<file path="config.mk">
export PLATFORM = asap7
export DESIGN_NAME = stopwatch_core
export DESIGN_NICKNAME = d
export VERILOG_FILES = /design/src/rtl/stopwatch_core.sv
export SDC_FILE = /design/constraint.sdc
export NUM_CORES = 1
export LEC_CHECK = 0
export BUFFER_PORTS_ARGS = -buffer_cell BUFx2_ASAP7_75t_R
export CAP_MARGIN = 20
export CORE_UTILIZATION = 55
export CORNER = TC
export CTS_CLUSTER_SIZE = 40
export DETAILED_ROUTE_END_ITERATION = 10
export PLACE_DENSITY = 0.72
export SYNTH_ARGS = -nofsm -noshare
export SYNTH_HDL_FRONTEND = slang
export SYNTH_SLANG_ARGS = --single-unit
</file>
<file path="constraint.sdc">
# times in ps, capacitances in fF
create_clock -name CLOCK_50 -period 370 [get_ports CLOCK_50]
set_input_delay 18.5 -clock CLOCK_50 [delete_from_list [all_inputs] [get_ports CLOCK_50]]
set_output_delay 18.5 -clock CLOCK_50 [all_outputs]
set_load 0.5 [all_outputs]
</file>
<file path="src/rtl/stopwatch_core.sv">
// stopwatch_core -- timing core of the DE10-Lite stopwatch.
//   Conditions the two push keys, runs an IDLE/RUN/PAUSE FSM and counts a
//   BCD MM:SS value (00:00..59:59, wraps) at TICK_HZ derived from CLK_HZ.
//   Optional debounce: define STOPWATCH_DEBOUNCE_EN to require
//   DEBOUNCE_CYCLES of stable synchronised level before a key change is
//   accepted; otherwise the synchroniser output is used directly.
// Ports:
//   CLOCK_50      in   system clock, rising edge
//   reset         in   synchronous, active-high
//   KEY[1:0]      in   raw active-low keys; [0] start/pause, [1] clear
//   running       out  1 while in RUN
//   tick          out  one-cycle pulse, coincident with each digit increment
//   bcd_sec_ones  out  0..9     bcd_sec_tens  out  0..5
//   bcd_min_ones  out  0..9     bcd_min_tens  out  0..5

// Per-key conditioner: 2-flop sync, optional debounce, press (1->0) detect.
// A press is only reported once the key has been seen released after reset,
// so a key held down through reset release never generates a pulse.
module stopwatch_key_cond #(
  parameter int DEBOUNCE_CYCLES = 1_000_000
) (
  input  logic i_clk,
  input  logic i_rst,
  input  logic i_key_n,
  output logic o_press
);
  logic       r_sync1, r_sync2, r_lvl_d, r_armed;
  logic [1:0] r_settle;
  logic       w_lvl;

  // r_settle covers the two cycles in which r_sync2 still holds its reset
  // value rather than a real sample of the key.
  always_ff @(posedge i_clk) begin
    if (i_rst) begin
      r_sync1  <= 1'b1;
      r_sync2  <= 1'b1;
      r_lvl_d  <= 1'b1;
      r_armed  <= 1'b0;
      r_settle <= 2'd0;
    end else begin
      r_sync1 <= i_key_n;
      r_sync2 <= r_sync1;
      r_lvl_d <= w_lvl;
      if (r_settle != 2'd2) r_settle <= r_settle + 2'd1;
      else if (r_sync2)     r_armed  <= 1'b1;
    end
  end

`ifdef STOPWATCH_DEBOUNCE_EN
  localparam int CW = (DEBOUNCE_CYCLES > 1) ? $clog2(DEBOUNCE_CYCLES) : 1;
  localparam logic [CW-1:0] CNT_MAX = CW'(DEBOUNCE_CYCLES - 1);
  logic [CW-1:0] r_cnt;
  logic          r_deb;

  // Count consecutive cycles the synchronised level disagrees with the
  // accepted level; any agreement restarts the count.
  always_ff @(posedge i_clk) begin
    if (i_rst) begin
      r_cnt <= '0;
      r_deb <= 1'b1;
    end else if (r_sync2 != r_deb) begin
      if (r_cnt == CNT_MAX) begin
        r_deb <= r_sync2;
        r_cnt <= '0;
      end else begin
        r_cnt <= r_cnt + 1'b1;
      end
    end else begin
      r_cnt <= '0;
    end
  end
  assign w_lvl = r_deb;
`else
  assign w_lvl = r_sync2;
`endif

  assign o_press = r_armed & r_lvl_d & ~w_lvl;
endmodule

module stopwatch_core #(
  parameter int CLK_HZ          = 50_000_000,
  parameter int TICK_HZ         = 1,
  parameter int DEBOUNCE_CYCLES = 1_000_000
) (
  input  logic       CLOCK_50,
  input  logic       reset,
  input  logic [1:0] KEY,
  output logic       running,
  output logic       tick,
  output logic [3:0] bcd_sec_ones,
  output logic [3:0] bcd_sec_tens,
  output logic [3:0] bcd_min_ones,
  output logic [3:0] bcd_min_tens
);
  localparam int DIV = CLK_HZ / TICK_HZ;
  localparam int PW  = $clog2(DIV);
  localparam logic [PW-1:0] PMAX = PW'(DIV - 1);

  typedef enum logic [1:0] {S_IDLE, S_RUN, S_PAUSE} state_t;

  state_t        r_state;
  logic [PW-1:0] r_presc;
  logic [1:0]    w_press;
  logic          w_start, w_clear;

  for (genvar g = 0; g < 2; g++) begin : g_key
    stopwatch_key_cond #(.DEBOUNCE_CYCLES(DEBOUNCE_CYCLES)) u_key (
      .i_clk   (CLOCK_50),
      .i_rst   (reset),
      .i_key_n (KEY[g]),
      .o_press (w_press[g])
    );
  end

  assign w_start = w_press[0];
  assign w_clear = w_press[1];

  always_ff @(posedge CLOCK_50) begin
    if (reset) begin
      r_state      <= S_IDLE;
      r_presc      <= '0;
      running      <= 1'b0;
      tick         <= 1'b0;
      bcd_sec_ones <= 4'd0;
      bcd_sec_tens <= 4'd0;
      bcd_min_ones <= 4'd0;
      bcd_min_tens <= 4'd0;
    end else begin
      tick <= 1'b0;
      // Clear beats start and beats a count landing on the same edge.
      if (w_clear) begin
        r_state      <= S_IDLE;
        r_presc      <= '0;
        running      <= 1'b0;
        bcd_sec_ones <= 4'd0;
        bcd_sec_tens <= 4'd0;
        bcd_min_ones <= 4'd0;
        bcd_min_tens <= 4'd0;
      end else begin
        case (r_state)
          S_IDLE: begin
            r_presc      <= '0;
            bcd_sec_ones <= 4'd0;
            bcd_sec_tens <= 4'd0;
            bcd_min_ones <= 4'd0;
            bcd_min_tens <= 4'd0;
            if (w_start) begin
              r_state <= S_RUN;
              running <= 1'b1;
            end
          end
          S_RUN: begin
            // The pause edge itself does not count, so the prescaler keeps
            // the fractional second exactly as seen on that edge.
            if (w_start) begin
              r_state <= S_PAUSE;
              running <= 1'b0;
            end else if (r_presc == PMAX) begin
              r_presc <= '0;
              tick    <= 1'b1;
              if (bcd_sec_ones != 4'd9) bcd_sec_ones <= bcd_sec_ones + 4'd1;
              else begin
                bcd_sec_ones <= 4'd0;
                if (bcd_sec_tens != 4'd5) bcd_sec_tens <= bcd_sec_tens + 4'd1;
                else begin
                  bcd_sec_tens <= 4'd0;
                  if (bcd_min_ones != 4'd9) bcd_min_ones <= bcd_min_ones + 4'd1;
                  else begin
                    bcd_min_ones <= 4'd0;
                    if (bcd_min_tens != 4'd5) bcd_min_tens <= bcd_min_tens + 4'd1;
                    else                      bcd_min_tens <= 4'd0;
                  end
                end
              end
            end else begin
              r_presc <= r_presc + 1'b1;
            end
          end
          S_PAUSE: begin
            if (w_start) begin
              r_state <= S_RUN;
              running <= 1'b1;
            end
          end
          default: begin
            r_state <= S_IDLE;
            running <= 1'b0;
          end
        endcase
      end
    end
  end
endmodule
</file>
<file path="asap7_excerpts/config.mk">
# Some lines of asap7/config.mk
# A value set with ?= is a default, which the design's own settings replace.
export DONT_USE_CELLS          = *x1p*_ASAP7* *xp*_ASAP7*
export DONT_USE_CELLS          += SDF* ICG*
export MIN_ROUTING_LAYER       ?= M2
export MIN_CLK_ROUTING_LAYER   ?= M4
export MAX_ROUTING_LAYER       ?= M7
</file>
<file path="asap7_excerpts/tech.lef">
# Some lines of asap7/lef/asap7_tech_1x_201209.lef
LAYER M2
  TYPE ROUTING ;
  DIRECTION HORIZONTAL ;
  WIDTH 0.018 ;
  PITCH 0.045 0.036 ;
END M2
LAYER M3
  TYPE ROUTING ;
  DIRECTION VERTICAL ;
  PITCH 0.036 ;
  WIDTH 0.018 ;
END M3
LAYER M4
  TYPE ROUTING ;
  DIRECTION HORIZONTAL ;
  PITCH 0.048 ;
  WIDTH 0.024 ;
END M4
LAYER M5
  TYPE ROUTING ;
  DIRECTION VERTICAL ;
  PITCH 0.048 ;
  WIDTH 0.024 ;
END M5
LAYER M6
  TYPE ROUTING ;
  DIRECTION HORIZONTAL ;
  PITCH 0.064 ;
  WIDTH 0.032 ;
END M6
LAYER M7
  TYPE ROUTING ;
  DIRECTION VERTICAL ;
  PITCH 0.064 ;
  WIDTH 0.032 ;
  TYPE ROUTING ;
  DIRECTION VERTICAL ;
END M7
# Some lines of asap7/lef/asap7sc7p5t_28_R_1x_220121a.lef
SITE asap7sc7p5t
  CLASS CORE ;
  SIZE 0.054 BY 0.270 ;
END asap7sc7p5t
</file>
<file path="asap7_excerpts/setRC.tcl">
# Some lines of asap7/setRC.tcl
# kohm/um and fF/um, for estimates until the routed wires are extracted.
set_layer_rc -layer M2 -resistance 4.62311E-02 -capacitance 1.84542E-01
set_layer_rc -layer M3 -resistance 3.63251E-02 -capacitance 1.53955E-01
set_layer_rc -layer M4 -resistance 2.03083E-02 -capacitance 1.89434E-01
set_layer_rc -layer M5 -resistance 1.93005E-02 -capacitance 1.71593E-01
set_layer_rc -layer M6 -resistance 1.18619E-02 -capacitance 1.76146E-01
set_layer_rc -layer M7 -resistance 1.25311E-02 -capacitance 1.47030E-01
set_wire_rc -signal -resistance 3.23151E-02 -capacitance 1.73323E-01
set_wire_rc -clock -resistance 5.13971E-02 -capacitance 1.44549E-01
</file>
<file path="asap7_excerpts/cells.lib">
/* An excerpt, not the whole library; the values are those that the flow read. It holds, for a
   selection of cell families, the type with the most total area after synthesis of run 1. It also
   covers part of the worst setup path after layout of run 1. Delay tables are given for some arcs
   of that path, cut to the rows and columns near its slews and loads. Where several tables fit an
   arc's edges, the slowest sets its delay; tables that set no delay on this path are left out.
   Further tables are examples, with their first few index points only. Units and nominal
   conditions, the same in each file, are given once. Other cells, attributes and tables are
   omitted. */
/* asap7/lib/NLDM/asap7sc7p5t_AO_RVT_TT_nldm_211120.lib.gz */
library (asap7sc7p5t_AO_RVT_TT_nldm_211120) {
  delay_model : table_lookup;
  capacitive_load_unit (1,ff);
  leakage_power_unit : "1pW";
  time_unit : "1ps";
  voltage_unit : "1V";
  input_threshold_pct_fall : 50;
  input_threshold_pct_rise : 50;
  nom_temperature : 25;
  nom_voltage : 0.7;
  output_threshold_pct_fall : 50;
  output_threshold_pct_rise : 50;
  slew_lower_threshold_pct_fall : 10;
  slew_lower_threshold_pct_rise : 10;
  slew_upper_threshold_pct_fall : 90;
  slew_upper_threshold_pct_rise : 90;
  operating_conditions (PVT_0P7V_25C) {
    process : 1;
    temperature : 25;
    voltage : 0.7;
  }
  lu_table_template (delay_template_7x7_x1) {
    variable_1 : input_net_transition;
    variable_2 : total_output_net_capacitance;
  }
  cell (AO221x1_ASAP7_75t_R) {
    area : 0.1458;
    pin (Y) {
      direction : output;
      function : "(A1 * A2) + (B1 * B2) + (C)";
      max_capacitance : 46.08;
      timing () {
        related_pin : "C";
        timing_sense : positive_unate;
        timing_type : combinational;
        when : "(A1 * !A2 * B1 * !B2)";
        cell_fall (delay_template_7x7_x1) {
          index_1 ("5, 10");
          index_2 ("0.72, 1.44");
          values ( \
            "29.3357, 32.9187", \
            "30.5744, 34.1732" \
          );
        }
      }
    }
    pin (A1) {
      direction : input;
      capacitance : 0.47191;
      rise_capacitance : 0.464921;
      fall_capacitance : 0.47191;
    }
    pin (A2) {
      direction : input;
      capacitance : 0.437606;
      rise_capacitance : 0.435392;
      fall_capacitance : 0.437606;
    }
    pin (B1) {
      direction : input;
      capacitance : 0.517836;
      rise_capacitance : 0.517645;
      fall_capacitance : 0.517836;
    }
    pin (B2) {
      direction : input;
      capacitance : 0.484954;
      rise_capacitance : 0.484954;
      fall_capacitance : 0.479405;
    }
    pin (C) {
      direction : input;
      capacitance : 0.481658;
      rise_capacitance : 0.475252;
      fall_capacitance : 0.481658;
    }
  }
}
/* asap7/lib/NLDM/asap7sc7p5t_INVBUF_RVT_TT_nldm_220122.lib.gz */
library (asap7sc7p5t_INVBUF_RVT_TT_nldm_211120) {
  cell (INVx1_ASAP7_75t_R) {
    area : 0.04374;
    leakage_power () {
      value : 51.1588;
    }
    pin (Y) {
      direction : output;
      function : "!A";
      max_capacitance : 46.08;
    }
    pin (A) {
      direction : input;
      capacitance : 0.619928;
      rise_capacitance : 0.619928;
      fall_capacitance : 0.619647;
    }
  }
}
/* asap7/lib/NLDM/asap7sc7p5t_SEQ_RVT_TT_nldm_220123.lib */
library (asap7sc7p5t_SEQ_RVT_TT_nldm_220123) {
  lu_table_template (delay_template_7x7) {
    variable_1 : input_net_transition;
    variable_2 : total_output_net_capacitance;
  }
  power_lut_template (passive_power_template_7x1) {
    variable_1 : input_transition_time;
  }
  cell (DFFHQNx1_ASAP7_75t_R) {
    area : 0.2916;
    leakage_power () {
      value : 229.737;
    }
    pin (QN) {
      direction : output;
      function : "IQN";
      max_capacitance : 46.08;
      timing () {
        related_pin : "CLK";
        timing_sense : non_unate;
        timing_type : rising_edge;
        cell_fall (delay_template_7x7) {
          index_1 ("20, 40");
          index_2 ("2.88, 5.76");
          values ( \
            "63.9543, 76.3841", \
            "69.5821, 82.014" \
          );
        }
      }
    }
    pin (CLK) {
      direction : input;
      capacitance : 0.474736;
      rise_capacitance : 0.474467;
      fall_capacitance : 0.474736;
      internal_power () {
        when : "(!D * !QN)";
        fall_power (passive_power_template_7x1) {
          index_1 ("5, 10");
          values ( \
            "0.573837, 0.570405" \
          );
        }
      }
    }
    pin (D) {
      direction : input;
      capacitance : 0.558822;
      rise_capacitance : 0.558822;
      fall_capacitance : 0.555706;
    }
    ff (IQN,IQNN) {
      clocked_on : "CLK";
      next_state : "!D";
    }
  }
}
/* asap7/lib/NLDM/asap7sc7p5t_SIMPLE_RVT_TT_nldm_211120.lib.gz */
library (asap7sc7p5t_SIMPLE_RVT_TT_nldm_211120) {
  lu_table_template (delay_template_7x7_x1) {
    variable_1 : input_net_transition;
    variable_2 : total_output_net_capacitance;
  }
  power_lut_template (power_template_7x7_x1) {
    variable_1 : input_transition_time;
    variable_2 : total_output_net_capacitance;
  }
  cell (AND2x2_ASAP7_75t_R) {
    area : 0.08748;
    leakage_power () {
      value : 149.786;
    }
    pin (Y) {
      direction : output;
      function : "(A * B)";
      max_capacitance : 92.16;
    }
    pin (A) {
      direction : input;
      capacitance : 0.483326;
      rise_capacitance : 0.483326;
      fall_capacitance : 0.470103;
    }
    pin (B) {
      direction : input;
      capacitance : 0.526322;
      rise_capacitance : 0.526025;
      fall_capacitance : 0.526322;
    }
  }
  cell (AND4x1_ASAP7_75t_R) {
    area : 0.10206;
    pin (Y) {
      direction : output;
      function : "(A * B * C * D)";
      max_capacitance : 46.08;
      timing () {
        related_pin : "D";
        timing_sense : positive_unate;
        timing_type : combinational;
        cell_fall (delay_template_7x7_x1) {
          index_1 ("20, 40, 80");
          index_2 ("0.72, 1.44");
          values ( \
            "21.4189, 24.1359", \
            "27.3522, 30.1761", \
            "35.3536, 38.3396" \
          );
        }
      }
    }
    pin (A) {
      direction : input;
      capacitance : 0.59462;
      rise_capacitance : 0.593463;
      fall_capacitance : 0.59462;
    }
    pin (B) {
      direction : input;
      capacitance : 0.552521;
      rise_capacitance : 0.552521;
      fall_capacitance : 0.541169;
    }
    pin (C) {
      direction : input;
      capacitance : 0.549304;
      rise_capacitance : 0.549304;
      fall_capacitance : 0.53609;
    }
    pin (D) {
      direction : input;
      capacitance : 0.567779;
      rise_capacitance : 0.567779;
      fall_capacitance : 0.554802;
    }
  }
  cell (OR3x1_ASAP7_75t_R) {
    area : 0.08748;
    leakage_power () {
      value : 98.7865;
    }
    pin (Y) {
      direction : output;
      function : "(A) + (B) + (C)";
      max_capacitance : 46.08;
      timing () {
        related_pin : "B";
        timing_sense : positive_unate;
        timing_type : combinational;
        cell_fall (delay_template_7x7_x1) {
          index_1 ("10, 20, 40");
          index_2 ("2.88, 5.76");
          values ( \
            "38.094, 48.3869", \
            "40.4876, 50.7821", \
            "45.0603, 55.3883" \
          );
        }
      }
      internal_power () {
        related_pin : "C";
        rise_power (power_template_7x7_x1) {
          index_1 ("5, 10, 20");
          index_2 ("0.72, 1.44, 2.88");
          values ( \
            "0.0965984, 0.10064, 0.104127", \
            "0.0930368, 0.0970033, 0.101123", \
            "0.0893297, 0.0924312, 0.0958207" \
          );
        }
      }
    }
    pin (A) {
      direction : input;
      capacitance : 0.591509;
      rise_capacitance : 0.591509;
      fall_capacitance : 0.589412;
    }
    pin (B) {
      direction : input;
      capacitance : 0.553062;
      rise_capacitance : 0.541743;
      fall_capacitance : 0.553062;
    }
    pin (C) {
      direction : input;
      capacitance : 0.553348;
      rise_capacitance : 0.540973;
      fall_capacitance : 0.553348;
    }
  }
  cell (OR4x1_ASAP7_75t_R) {
    area : 0.10206;
    pin (Y) {
      direction : output;
      function : "(A) + (B) + (C) + (D)";
      max_capacitance : 46.08;
      timing () {
        related_pin : "D";
        timing_sense : positive_unate;
        timing_type : combinational;
        cell_fall (delay_template_7x7_x1) {
          index_1 ("20, 40, 80");
          index_2 ("0.72, 1.44, 2.88, 5.76");
          values ( \
            "39.549, 43.6281, 50.2253, 61.2706", \
            "42.9612, 47.0284, 53.5922, 64.6341", \
            "47.8582, 52.0525, 58.8766, 70.0989" \
          );
        }
      }
    }
    pin (A) {
      direction : input;
      capacitance : 0.596175;
      rise_capacitance : 0.596175;
      fall_capacitance : 0.592498;
    }
    pin (B) {
      direction : input;
      capacitance : 0.551855;
      rise_capacitance : 0.541074;
      fall_capacitance : 0.551855;
    }
    pin (C) {
      direction : input;
      capacitance : 0.547777;
      rise_capacitance : 0.537029;
      fall_capacitance : 0.547777;
    }
    pin (D) {
      direction : input;
      capacitance : 0.567232;
      rise_capacitance : 0.554792;
      fall_capacitance : 0.567232;
    }
  }
}
</file>
## Word level (Yosys, flattened, before mapping)

Index checks and enable logic that the tools add are counted.

- Flip-flop bits (word level): 58
- Logic and storage cells: 95

- $add $sub $neg: 7
- Equality and inequality tests: 16
- Bitwise gates (word level): 9
- Muxes and demuxes: 32
- Reduce and logical (&&, ||, !) cells: 13

Operators with widths:

| cell | count |
|---|---|
| $mux 4 | 18 |
| $mux 26 | 2 |
| $pmux 26 s2 | 1 |
| $pmux 4 s2 | 4 |
| $add 26x1->26 const B | 1 |
| $eq 26x26->1 const B | 1 |
| $add 4x1->4 const B | 4 |
| $ne 2x2->1 const B | 7 |
| $ne 4x3->1 const B | 2 |
| $ne 4x4->1 const B | 2 |
| $reduce_and 2->1 | 4 |
| $reduce_and 6->1 | 1 |
| $not 1->1 | 5 |
| $reduce_and 5->1 | 1 |
| $add 2x1->2 const B | 2 |
| $and 1x1->1 | 4 |
| $mux 2 | 2 |
| $ne 2x1->1 const B | 2 |
| $pmux 2 s2 | 1 |
| $reduce_and 4->1 | 1 |
| $reduce_or 2->1 | 2 |
| $reduce_or 4->1 | 1 |
| $mux 1 | 3 |
| $reduce_and 3->1 | 1 |
| 5 further kinds | 5 |

## Logic depth before layout (Yosys ltp)

Gate-level depths: netlist of run 1.

- Depth in word-level cells: 8
- Mapped depth: 8
- Gate-level depth less buffers: 6

## By module

A second synthesis of run 1 with hierarchy kept.

- Cells, all modules: 347
- Area total of the unflattened synthesis: 44.221 µm²

Modules (own cells, without submodules):

| module | times used | cells an instance | seq. area each (µm²) | area an instance (µm²) |
|---|---|---|---|---|
| stopwatch_core | 1 | 309 | 13.122 | 38.535 |
| stopwatch_key_cond | 2 | 19 | 1.750 | 2.843 |

## Worst setup path before layout of run 1

No wires, ideal clock.

- Kind: reg2reg
- Start point: register r_presc[12]
- End point: register r_presc[23]
- Setup time: 20.4 ps
- Stages on the path, launching flop included: 7
- Path buffers: 0
- Data arrival time: 310.3 ps
- Clock period less this slack: 330.7 ps
- Slack: 39.3 ps
- Required time: 349.6 ps
- Path through: DFFHQNx1 -> OR4x1 -> OR5x1 -> OR3x1 -> OR4x1 -> NOR2x1 -> AO221x1

- Cells in the longest elaborated chain, start to end: 4
- Elaborated cells between the ends (all ways): 5
- Those cells by class: add/sub: 1; eq/ne: 1; mux: 3

RTL lines:

| item | line | RTL |
|---|---|---|
| start, declared | 102 | `logic [PW-1:0] r_presc;` |
| start signal, assigned | 176 | `r_presc <= r_presc + 1'b1;` |
| $add 26x1->26 / $eq 26x26->1 (equally long branches) | 176, 158 |  |
| $mux 26 * | 158 | `end else if (r_presc == PMAX) begin` |
| $mux 26 * | 155 | `if (w_start) begin` |
| $pmux 26 s2 * | 140 | `case (r_state)` |

Mark *: on every way between the ends. The rest lies on a longest branch, timed or not. The select of a mux whose other input is x is not followed.
A chain may end at the register's enable or synchronous reset.

## Final worst setup path of run 1

- Start point: register r_presc[15]
- End point: register r_presc[23]

Same word-level chain as after synthesis.

## The excerpt's cells in the synthesized netlist of run 1

Instances and area:

| cell type | count | area (µm²) |
|---|---|---|
| DFFHQNx1 | 57 | 16.621 |
| OR3x1 | 27 | 2.362 |
| AND2x2 | 21 | 1.837 |
| INVx1 | 37 | 1.618 |
| AND4x1 | 14 | 1.429 |
| OR4x1 | 14 | 1.429 |
| AO221x1 | 1 | 0.146 |
| other types (21) | 154 | 16.752 |
| total | 325 | 42.195 |

## Cell delays on the worst setup path of the routed design of run 1

With extracted wires. A load is pins plus wire; the timer also models wire resistance, so a delay can differ from the table's value at that load.

- Kind: reg2reg
- Clock arrival at the launching flip-flop: 61.8 ps

Arcs:

| cell type | pins | edge in and out | wire delay to the input (ps) | slew at the input (ps) | fanout | load capacitance (fF) | cell delay (ps) | arrival at the output (ps) |
|---|---|---|---|---|---|---|---|---|
| DFFHQNx1 | CLK to QN | rise to fall | 0.0 | 31.0 | 4 | 3.35 | 69.0 | 130.8 |
| OR4x1 | D to Y | fall to fall | 0.2 | 38.7 | 5 | 4.17 | 58.1 | 189.0 |
| OR5x1 | E to Y | fall to fall | 0.6 | 39.1 | 5 | 3.72 | 66.6 | 256.2 |
| OR3x1 | B to Y | fall to fall | 0.2 | 38.9 | 5 | 3.77 | 47.8 | 304.1 |
| OR4x1 | D to Y | fall to fall | 0.4 | 33.6 | 3 | 2.32 | 49.8 | 354.4 |
| AND4x1 | D to Y | fall to fall | 0.3 | 26.0 | 1 | 0.68 | 23.0 | 377.7 |
| AO221x1 | C to Y | fall to fall | 0.1 | 9.3 | 1 | 0.59 | 29.7 | 407.5 |

- Data arrival time: 407.6 ps
- Required time: 429.5 ps
- Slack: 21.9 ps

==> flow_summary.json, run 1 <==
{
  "status": "finished clean",
  "path_cells": "OR4x1 -> OR5x1 -> OR3x1 -> OR4x1 -> AND4x1 -> AO221x1",
  "dr.pass1.iters": 4,
  "final_area_um2": 47.6,
  "crit_fanout": 5,
  "tightest_slew_ps": 113,
  "crit_start": "r_presc[15]",
  "dp_hpwl_um": 523,
  "cts_num_sinks": 57,
  "clock_latency_ps": 62,
  "max-vdd-ir-drop_uv": 1680,
  "synth.largest_area_cell": "DFFHQNx1",
  "first_global_vias": 2724,
  "path_class": "reg2reg",
  "critical_path.max_stage_delay_ps": 69,
  "htreeDepth": 3,
  "track_usage_pct": 8.21,
  "ys.flop_type": "DFFHQNx1",
  "hold_violations": 0,
  "post_drt_via_cell_ratio": 6.93,
  "finalSetupViolCount": 0,
  "die_h_um": 10.8,
  "syn_avg_cell_area_um2": 0.130,
  "timing.max_cap.violations": 0,
  "nets": 365,
  "core_area_um2": 75.1,
  "grt_pass1_wl_mm": 1.21,
  "skew_ps": 5.75,
  "m4_length_um": 43,
  "wl_m2_um": 334,
  "synth-seq-cells": 57,
  "startpoint_type": "register",
  "endpoint": "r_presc[23]",
  "syn_nets": 329,
  "r2r_setup_slack_ps": 22,
  "worstPathArrival_ps": 408,
  "synthTopCellsByArea": "DFFHQNx1 39%, OR3x1 5.6%, AND2x2 4.4%",
  "fmax_ghz": 2.87,
  "r2r-start": "r_presc[15]",
  "die-area_um2": 116,
  "cts-buffers-inserted": 9,
  "slew_headroom_pct": 64.7,
  "timing.final.crit_share_pct": 94.1,
  "pwr_density_cell_nw_per_um2": 7290,
  "p_total_w": 0.000347,
  "grt_start_max_net_pins": 18,
  "areaGrowthSynthToFinish_pct": 12.8,
  "drc_errors": 0,
  "p_leak_nw": 44.0,
  "synth_top_area_share_pct": 39.4,
  "wirelength_um": 740,
  "reg2reg_depth": 6,
  "syn_area_um2": 42.2,
  "gr-total-overflow": 0,
  "synthArstFlopShare_pct": 0,
  "final_util_pct": 63.4,
  "top_layer_used": "M5",
  "crit_required_ps": 429,
  "drv_slew": 0,
  "end_kind": "register",
  "fin_crit_ps": 348,
  "cts_setup_buffers": 0,
  "port_buffers": 21,
  "cts_hold_buf": 7,
  "crit_top_cell": "OR4x1",
  "dp_cells": 406,
  "worstHoldPathCells": 4,
  "final_cells": 430,
  "clkTransAtPathRegs_ps": 31,
  "yosysSeqAreaShare_pct": 39.4,
  "drtIter0Drc": 62,
  "worst_path_max_delay_cell": "DFFHQNx1",
  "die_x_um": 10.8,
  "wl_per_cell_um": 1.72,
  "dpl_cell_area_um2": 45.4,
  "initial_utilization_pct": 56.2,
  "wl_m3_um": 337,
  "rsz0062_at_grt": "false",
  "diodes": 0,
  "row_count": 32,
  "place.gp.congestion": 0.530,
  "ant_nets": 0,
  "r2r_end": "r_presc[23]",
  "cts_tree": "done",
  "post_cts_resized": 0,
  "vias": 2978,
  "final_layout_size_suffix_gt1_share_pct": 33.1,
  "fin_setup_tns_ps": 0,
  "cts_root_buf": "BUFx2",
  "min_path_type": "in2reg",
  "yosys_warnings": 1,
  "synthCells": 325,
  "synth_cell_type_count": 28,
  "pin_count": 22,
  "clock_path_buffers": 2
}
==> how the worst min path moves through the flow <==
stage	start	endpoint
global placement	reset	g_key[0].u_key.r_armed
global route	KEY[0]	g_key[0].u_key.r_sync1
floorplan	KEY[0]	g_key[0].u_key.r_sync1
finish	KEY[0]	g_key[0].u_key.r_sync1
detailed placement	reset	g_key[0].u_key.r_armed
CTS	reset	g_key[0].u_key.r_sync1
==> critical path, delay by kind of cell (launching register included) <==
| family | cells | cell delay, ps |
|---|---|---|
| flops | 1 | 69 |
| simple gates | 5 | 245 |
| compound gates | 1 | 30 |
==> cells by family after synthesis <==
group | count (synthesis) | share of synthesized area [%]
AO/OA/AOI/OAI | 65 | 18.9
flip-flops | 57 | 39.4
buffers and inverters | 49 | 5.91
AND/OR/NAND/NOR | 143 | 31.6
XOR/XNOR | 11 | 4.18
==> per-layer routing <==
| layer | vias up | track usage [%] |
|---|---|---|
| M1 | 1226 | - |
| M2 | 1614 | 20.5 |
| M3 | 109 | 14.4 |
| M4 | 29 | 2.44 |
| M5 | 0 | 3.24 |
| M6 | 0 | 0 |
| M7 | - | 0 |
==> Yosys cell counts (12+ instances only) <==
master,instances
INVx1,37
AND3x1,20
DFFHQNx1,57
NAND2x1,15
NOR2x1,14
AND4x1,14
OR4x1,14
BUFx2,12
AND2x2,21
OR3x1,27
==> sequential cells by signal, summed over array words and instances (netlist names) <==
register	flops
g_key.u_key.r_settle	4
bcd_sec_ones	4
g_key.u_key.r_armed	2
bcd_sec_tens	4
r_state	2
bcd_min_tens	4
g_key.u_key.r_lvl_d	2
r_presc	26
bcd_min_ones	4
g_key.u_key.r_sync2	2
tick	1
g_key.u_key.r_sync1	2
==> power breakdown <==
part / total [W] / internal (W) / leakage (nW) / switching [W]
Clock: 0.000136 / 0.0000661 / 1.90 / 0.0000698
Combinational: 0.0000196 / 0.0000101 / 29.6 / 0.00000947
Sequential: 0.000192 / 0.000188 / 12.5 / 0.00000401
==> layout make-up <==
cell class | instances | area [um^2]
clock buffers | 13 | 1.39
repair buffers | 37 | 2.81
clock inverters | 3 | 0.219
fillers | 390 | 27.5
flip-flops and latches | 57 | 16.6
well taps | 64 | 1.87
inverters | 37 | 1.62
multi-input cells | 219 | 23.1
==> stage by stage <==
step | hold slack, ps | setup WS, ps
floorplan | 28.6 | 39.3
global placement | 42.7 | 33.2
detailed placement | 43.3 | 28.4
CTS | 0.0891 | 22.6
global route | 4.35 | 11.5
finish | 10.3 | 21.9
==> placed cells by master (no fill, tap or decap), drive strengths merged <==
cell	netlist	final
AOI211	1	1
AO21	11	11
AND5	4	4
NOR3	1	1
OA211	11	11
INV	37	40
OR5	5	5
OA31	3	3
NAND3	1	1
OA21	11	11
OR2	7	7
AOI21	10	10
NOR2	14	14
AO221	1	1
OR4	14	14
NAND2	15	15
XOR2	8	8
OAI21	9	9
BUF	12	50
AND3	20	20
AO31	4	4
AND4	14	14
AND2	21	21
DFFHQN	57	57
AOI22	1	1
OR3	27	27
XNOR2	3	3
AO32	3	3
(Power assumes the default switching activity.)
==> run 2: changes to the inputs <==
==> constraint.sdc (replaced) <==
# times in ps, capacitances in fF
create_clock -name CLOCK_50 -period 350 [get_ports CLOCK_50]
set_input_delay 17.5 -clock CLOCK_50 [delete_from_list [all_inputs] [get_ports CLOCK_50]]
set_output_delay 17.5 -clock CLOCK_50 [all_outputs]
set_load 0.5 [all_outputs]
==> run 2 against run 1 <==
Compared with the run above: sequential cell count unchanged; design area is 0.74% higher; routed wire length stayed put; non-clock buffer count rose by 5; critical path depth unchanged; first-iteration DRC count up 61%; setup slack gained 6.1 ps; largest cell class unchanged.
==> flow_summary.json, run 2 (same netlist as run 1, synthesis figures left out) <==
{
  "status": "finished clean",
  "nets": 370,
  "p_sw_w": 0.0000885,
  "critical_path.max_stage_delay_ps": 62,
  "mostFrequentLayoutCells": "57 x DFFHQNx1, 38 x BUFx2, 37 x INVx1, 27 x OR3x1, 21 x AND2x2",
  "internal-power_w": 0.000270,
  "power_switching_share_pct": 24.7,
  "startpoint_type": "register",
  "clock_latency_ps": 61,
  "die_h_um": 10.8,
  "rsz0062_at_grt": "false",
  "crit_start": "r_presc[14]",
  "cts_tree": "done",
  "crit_required_ps": 407,
  "wl_per_cell_um": 1.70,
  "cts_root_buf": "BUFx2",
  "pin_count": 22,
  "largest_reg_flops": 26,
  "clock_path_buffers": 2,
  "clock_power_share_pct": 37.8,
  "clkTransAtPathRegs_ps": 32,
  "crit_top_cell": "OR4x1",
  "final_util_pct": 63.8,
  "worstHoldPathCells": 4,
  "dr.pass1.iters": 4,
  "worstPathArrival_ps": 379,
  "areaGrowthSynthToFinish_pct": 13.6,
  "path_buf_inv": 0,
  "max-vdd-ir-drop_uv": 1930,
  "dp_hpwl_um": 532,
  "first_global_vias": 2787,
  "cts-buffers-inserted": 9,
  "p_comb_share_pct": 5.8,
  "worst_path_max_delay_cell": "DFFHQNx1",
  "timing.max_cap.violations": 0,
  "final_common_cell": "DFFHQNx1",
  "core_area_um2": 75.1,
  "initial_utilization_pct": 56.2,
  "r2r_setup_slack_ps": 28,
  "pwr-share-seq_pct": 56.4,
  "diodes": 0,
  "path_class": "reg2reg",
  "crit_fanout": 5,
  "final_layout_size_suffix_gt1_share_pct": 34.0,
  "post_drt_via_cell_ratio": 7.03,
  "min_path_type": "in2reg",
  "p_leak_nw": 45.0,
  "dp_slack_ps": 33.5,
  "min_from": "KEY[1]",
  "skew_ps": 6.48,
  "pwr_density_cell_nw_per_um2": 7480,
  "fin_crit_ps": 322,
  "die_x_um": 10.8,
  "wirelength_um": 740,
  "cts_num_sinks": 57,
  "finalSetupViolCount": 0,
  "port_buffers": 21,
  "track_usage_pct": 8.31,
  "timing.final.crit_share_pct": 92.0,
  "htreeDepth": 3,
  "worstSetupPathDepth": 6,
  "grt_start_max_net_pins": 18,
  "place.gp.congestion": 0.524,
  "gr-total-overflow": 0,
  "drv_slew": 0,
  "tightest_slew_ps": 112,
  "row_count": 32,
  "path_delay_family": "simple AND/OR/NAND/NOR gates",
  "setup_ws_ps": 28.0,
  "hold_violations": 0,
  "slew_headroom_pct": 65.1,
  "reg2reg_depth": 6,
  "fmax_ghz": 3.11,
  "grt_pass1_wl_mm": 1.22,
  "end_kind": "register",
  "largest_register": "r_presc",
  "path_cells": "OR4x1 -> OR5x1 -> OR3x1 -> OR4x1 -> AND4x1 -> AO221x1",
  "r2r-start": "r_presc[14]",
  "drc_errors": 0,
  "ant_nets": 0,
  "drtIter0Drc": 100,
  "vias": 3060,
  "dpl_cell_area_um2": 45.9,
  "post_cts_resized": 0,
  "die-area_um2": 116,
  "final_area_um2": 48.0,
  "fin_setup_tns_ps": 0
}
[run 2: cell types whose count changed in the layout (fill, tap and decap cells not counted), sizes merged]
cell / delta
BUF: +5
[run 2: path summary, 6_finish.rpt]
kind | end
max | r_presc[23]
min | g_key[1].u_key.r_sync1
max reg2reg | r_presc[23]
min reg2reg | g_key[1].u_key.r_sync2
[run 2: power by group through the flow]
stage,clock network (W),registers [W],logic (W)
after floorplan,0,0.000211,0.0000171
after global placement,0,0.000211,0.0000192
after detailed placement,0,0.000211,0.0000195
after CTS,0.000136,0.000202,0.0000208
after global routing,0.000143,0.000203,0.0000220
final,0.000136,0.000202,0.0000209
[run 2: worst min-delay path: cells and delay by family]
kind	cells	cell delay [ps]
simple gates	1	21
buf+inv	3	50
[run 2: metrics by stage]
stage / hold slack (ps) / power (W) / cells
after floorplan: 27.6 / 0.000228 / 325
after global placement: 41.9 / 0.000230 / 412
after detailed placement: 42.2 / 0.000230 / 412
after CTS: 5.29 / 0.000359 / 435
after global routing: 2.75 / 0.000367 / 435
final: 9.34 / 0.000359 / 435
[run 2: per-layer routing]
metal  track usage (%)  routed length, um  part of all wire, %  vias up
M1                   -                  -                    -     1236
M2                19.9                316                   43     1660
M3                15.7                349                   47      144
M4                2.40                 57                  7.7       20
M5                2.68                 17                  2.3        0
M6                   0                  0                    0        0
M7                   0                  0                    0        -
[run 2: cell type report]
cell class                 instances  area, um^2
tap                               64        1.87
timing repair buffer              42        3.27
clock inverter                     3       0.248
fill                             418        27.2
inverter                          37        1.62
clock buffer                      13        1.25
multi-input combinational        219        23.1
sequential                        57        16.6
[run 2: what timing repair did]
item                                   4_1_cts  5_1_grt
setup buffers                                0        0
endpoints found under the hold margin        4        0
hold buffers                                 7        0
==> run 3: changes to the inputs <==
--- a/config.mk
+++ b/config.mk
@@ -7,6 +7,7 @@
 export LEC_CHECK = 0
 export BUFFER_PORTS_ARGS = -buffer_cell BUFx2_ASAP7_75t_R
 export CAP_MARGIN = 20
+export CORE_ASPECT_RATIO = 1.75
 export CORE_UTILIZATION = 55
 export CORNER = TC
 export CTS_CLUSTER_SIZE = 40
==> run 3 against run 2 <==
Compared with the run above: count of clock-buffer cells in the layout unchanged; design area increased by 2.5%; setup slack worse by 7.5 ps; first-iteration DRC count shrank 86%; fmax is 2.3% lower; die area rose by 1.2%; routed wire length up 4.2%; sequential share of layout area decreased by 0.83 points; largest power group unchanged; global-route usage rose by 0.21 points.
==> flow_summary.json, run 3 (same netlist as run 1, synthesis figures left out) <==
{
  "internal-power_w": 0.000324,
  "htreeDepth": 3,
  "wl_per_cell_um": 1.70,
  "skew_ps": 4.08,
  "drv_slew": 0,
  "mostFrequentLayoutCells": "57 x DFFHQNx1, 37 x INVx1, 27 x OR3x1, 27 x BUFx2, 21 x AND2x2",
  "status": "finished clean",
  "crit_required_ps": 408,
  "cts_num_sinks": 57,
  "row_count": 42,
  "min_path_type": "in2reg",
  "timing.max_cap.violations": 0,
  "fin_crit_ps": 329,
  "pwr_density_cell_nw_per_um2": 8490,
  "clkTransAtPathRegs_ps": 22,
  "first_global_vias": 2933,
  "grt_pass1_wl_mm": 1.29,
  "p_comb_share_pct": 4.9,
  "die_h_um": 13.6,
  "p_leak_nw": 46.1,
  "track_usage_pct": 8.52,
  "diodes": 0,
  "hold_violations": 0,
  "max-vdd-ir-drop_uv": 3270,
  "worst_path_max_delay_cell": "DFFHQNx1",
  "worstPathArrival_ps": 387,
  "fin_setup_tns_ps": 0,
  "path_buf_inv": 0,
  "pin_count": 22,
  "slew_headroom_pct": 63.7,
  "path_class": "reg2reg",
  "finalSetupViolCount": 0,
  "crit_top_cell": "OR4x1",
  "final_common_cell": "DFFHQNx1",
  "cts_hold_buf": 6,
  "post_cts_resized": 0,
  "nets": 368,
  "ant_nets": 0,
  "pwr-share-seq_pct": 48.6,
  "crit_fanout": 5,
  "core_area_um2": 74.7,
  "tightest_slew_ps": 116,
  "largest_register": "r_presc",
  "path_cells": "OR4x1 -> OR5x1 -> OR3x1 -> OR4x1 -> AND4x1 -> AO221x1",
  "cts_setup_buffers": 0,
  "end_kind": "register",
  "p_sw_w": 0.0000933,
  "power_switching_share_pct": 22.4,
  "cts_root_buf": "BUFx4",
  "timing.final.crit_share_pct": 94.1,
  "clock_power_share_pct": 46.5,
  "startpoint_type": "register",
  "final_layout_size_suffix_gt1_share_pct": 33.6,
  "dr.pass1.iters": 4,
  "fillers": 415,
  "die-area_um2": 117,
  "initial_utilization_pct": 56.5,
  "cts_tree": "done",
  "largest_reg_flops": 26,
  "grt_start_max_net_pins": 17,
  "post_drt_via_cell_ratio": 6.71,
  "areaGrowthSynthToFinish_pct": 16.4,
  "drc_errors": 0,
  "clock_latency_ps": 62,
  "critical_path.max_stage_delay_ps": 62,
  "final_cells": 453,
  "path_delay_family": "simple AND/OR/NAND/NOR gates",
  "vias": 3038,
  "die_x_um": 8.62,
  "wirelength_um": 771,
  "port_buffers": 21,
  "drtIter0Drc": 14,
  "cts-buffers-inserted": 9,
  "dp_hpwl_um": 577,
  "dp_cells": 431,
  "gr-total-overflow": 0,
  "place.gp.congestion": 0.582,
  "fmax_ghz": 3.03,
  "rsz0062_at_grt": "false",
  "clock_path_buffers": 2
}
## run 3: changes by cell type in the layout (fill, tap and decap cells not counted), sizes merged
cell  delta
BUF      -2
## run 3: final cells by class
class                      instances  area, um^2  area share (%)
inverter                          37        1.62            3.29
sequential                        57        16.6            33.8
timing repair buffer              40        3.11            6.32
clock inverter                     3       0.292           0.593
clock buffer                      13        1.97            4.01
multi-input combinational        219        23.1            47.0
tap                               84        2.45            4.99
## run 3: worst register-to-register path: stages (launching register included)
cell and delay [ps]:
DFFHQNx1 62, OR4x1 58, OR5x1 57, OR3x1 43
OR4x1 52, AND4x1 24, AO221x1 30
## run 3: path summary, 6_finish.rpt
path,start,end,slack (ps),depth (start not counted)
worst max register to register,r_presc[14],r_presc[23],21,6
worst min register to register,g_key[1].u_key.r_sync1,g_key[1].u_key.r_sync2,47,1
worst max-delay path,r_presc[14],r_presc[23],21,6
worst min-delay path,reset,g_key[0].u_key.r_sync1,4,3
## run 3: stage by stage
step	utilization, %	total power, W	area, um^2	hold WS [ps]	setup WS (ps)
2_1_floorplan	-	0.000228	42.2	27.6	19.3
3_3_place_gp	62.2	0.000230	46.4	42.5	28.1
3_5_place_dp	62.2	0.000230	46.4	42.5	24.9
4_1_cts	65.8	0.000420	49.1	2.04	22.4
5_1_grt	65.8	0.000427	49.1	1.66	12.2
6_report	65.8	0.000417	49.1	3.56	20.5
## run 3: power by group through the flow
stage | Clock [W] | Sequential, W | Combinational, W
6_report | 0.000194 | 0.000203 | 0.0000204
5_1_grt | 0.000202 | 0.000203 | 0.0000214
4_1_cts | 0.000196 | 0.000203 | 0.0000204
3_5_place_dp | 0 | 0.000211 | 0.0000193
3_3_place_gp | 0 | 0.000211 | 0.0000191
2_1_floorplan | 0 | 0.000211 | 0.0000171
## run 3: routing by layer
metal  wire (um)  track usage (%)
M2           272             15.6
M3           426             19.6
M4            42             2.60
M5            29             3.46
M6             0                0
M7             0                0
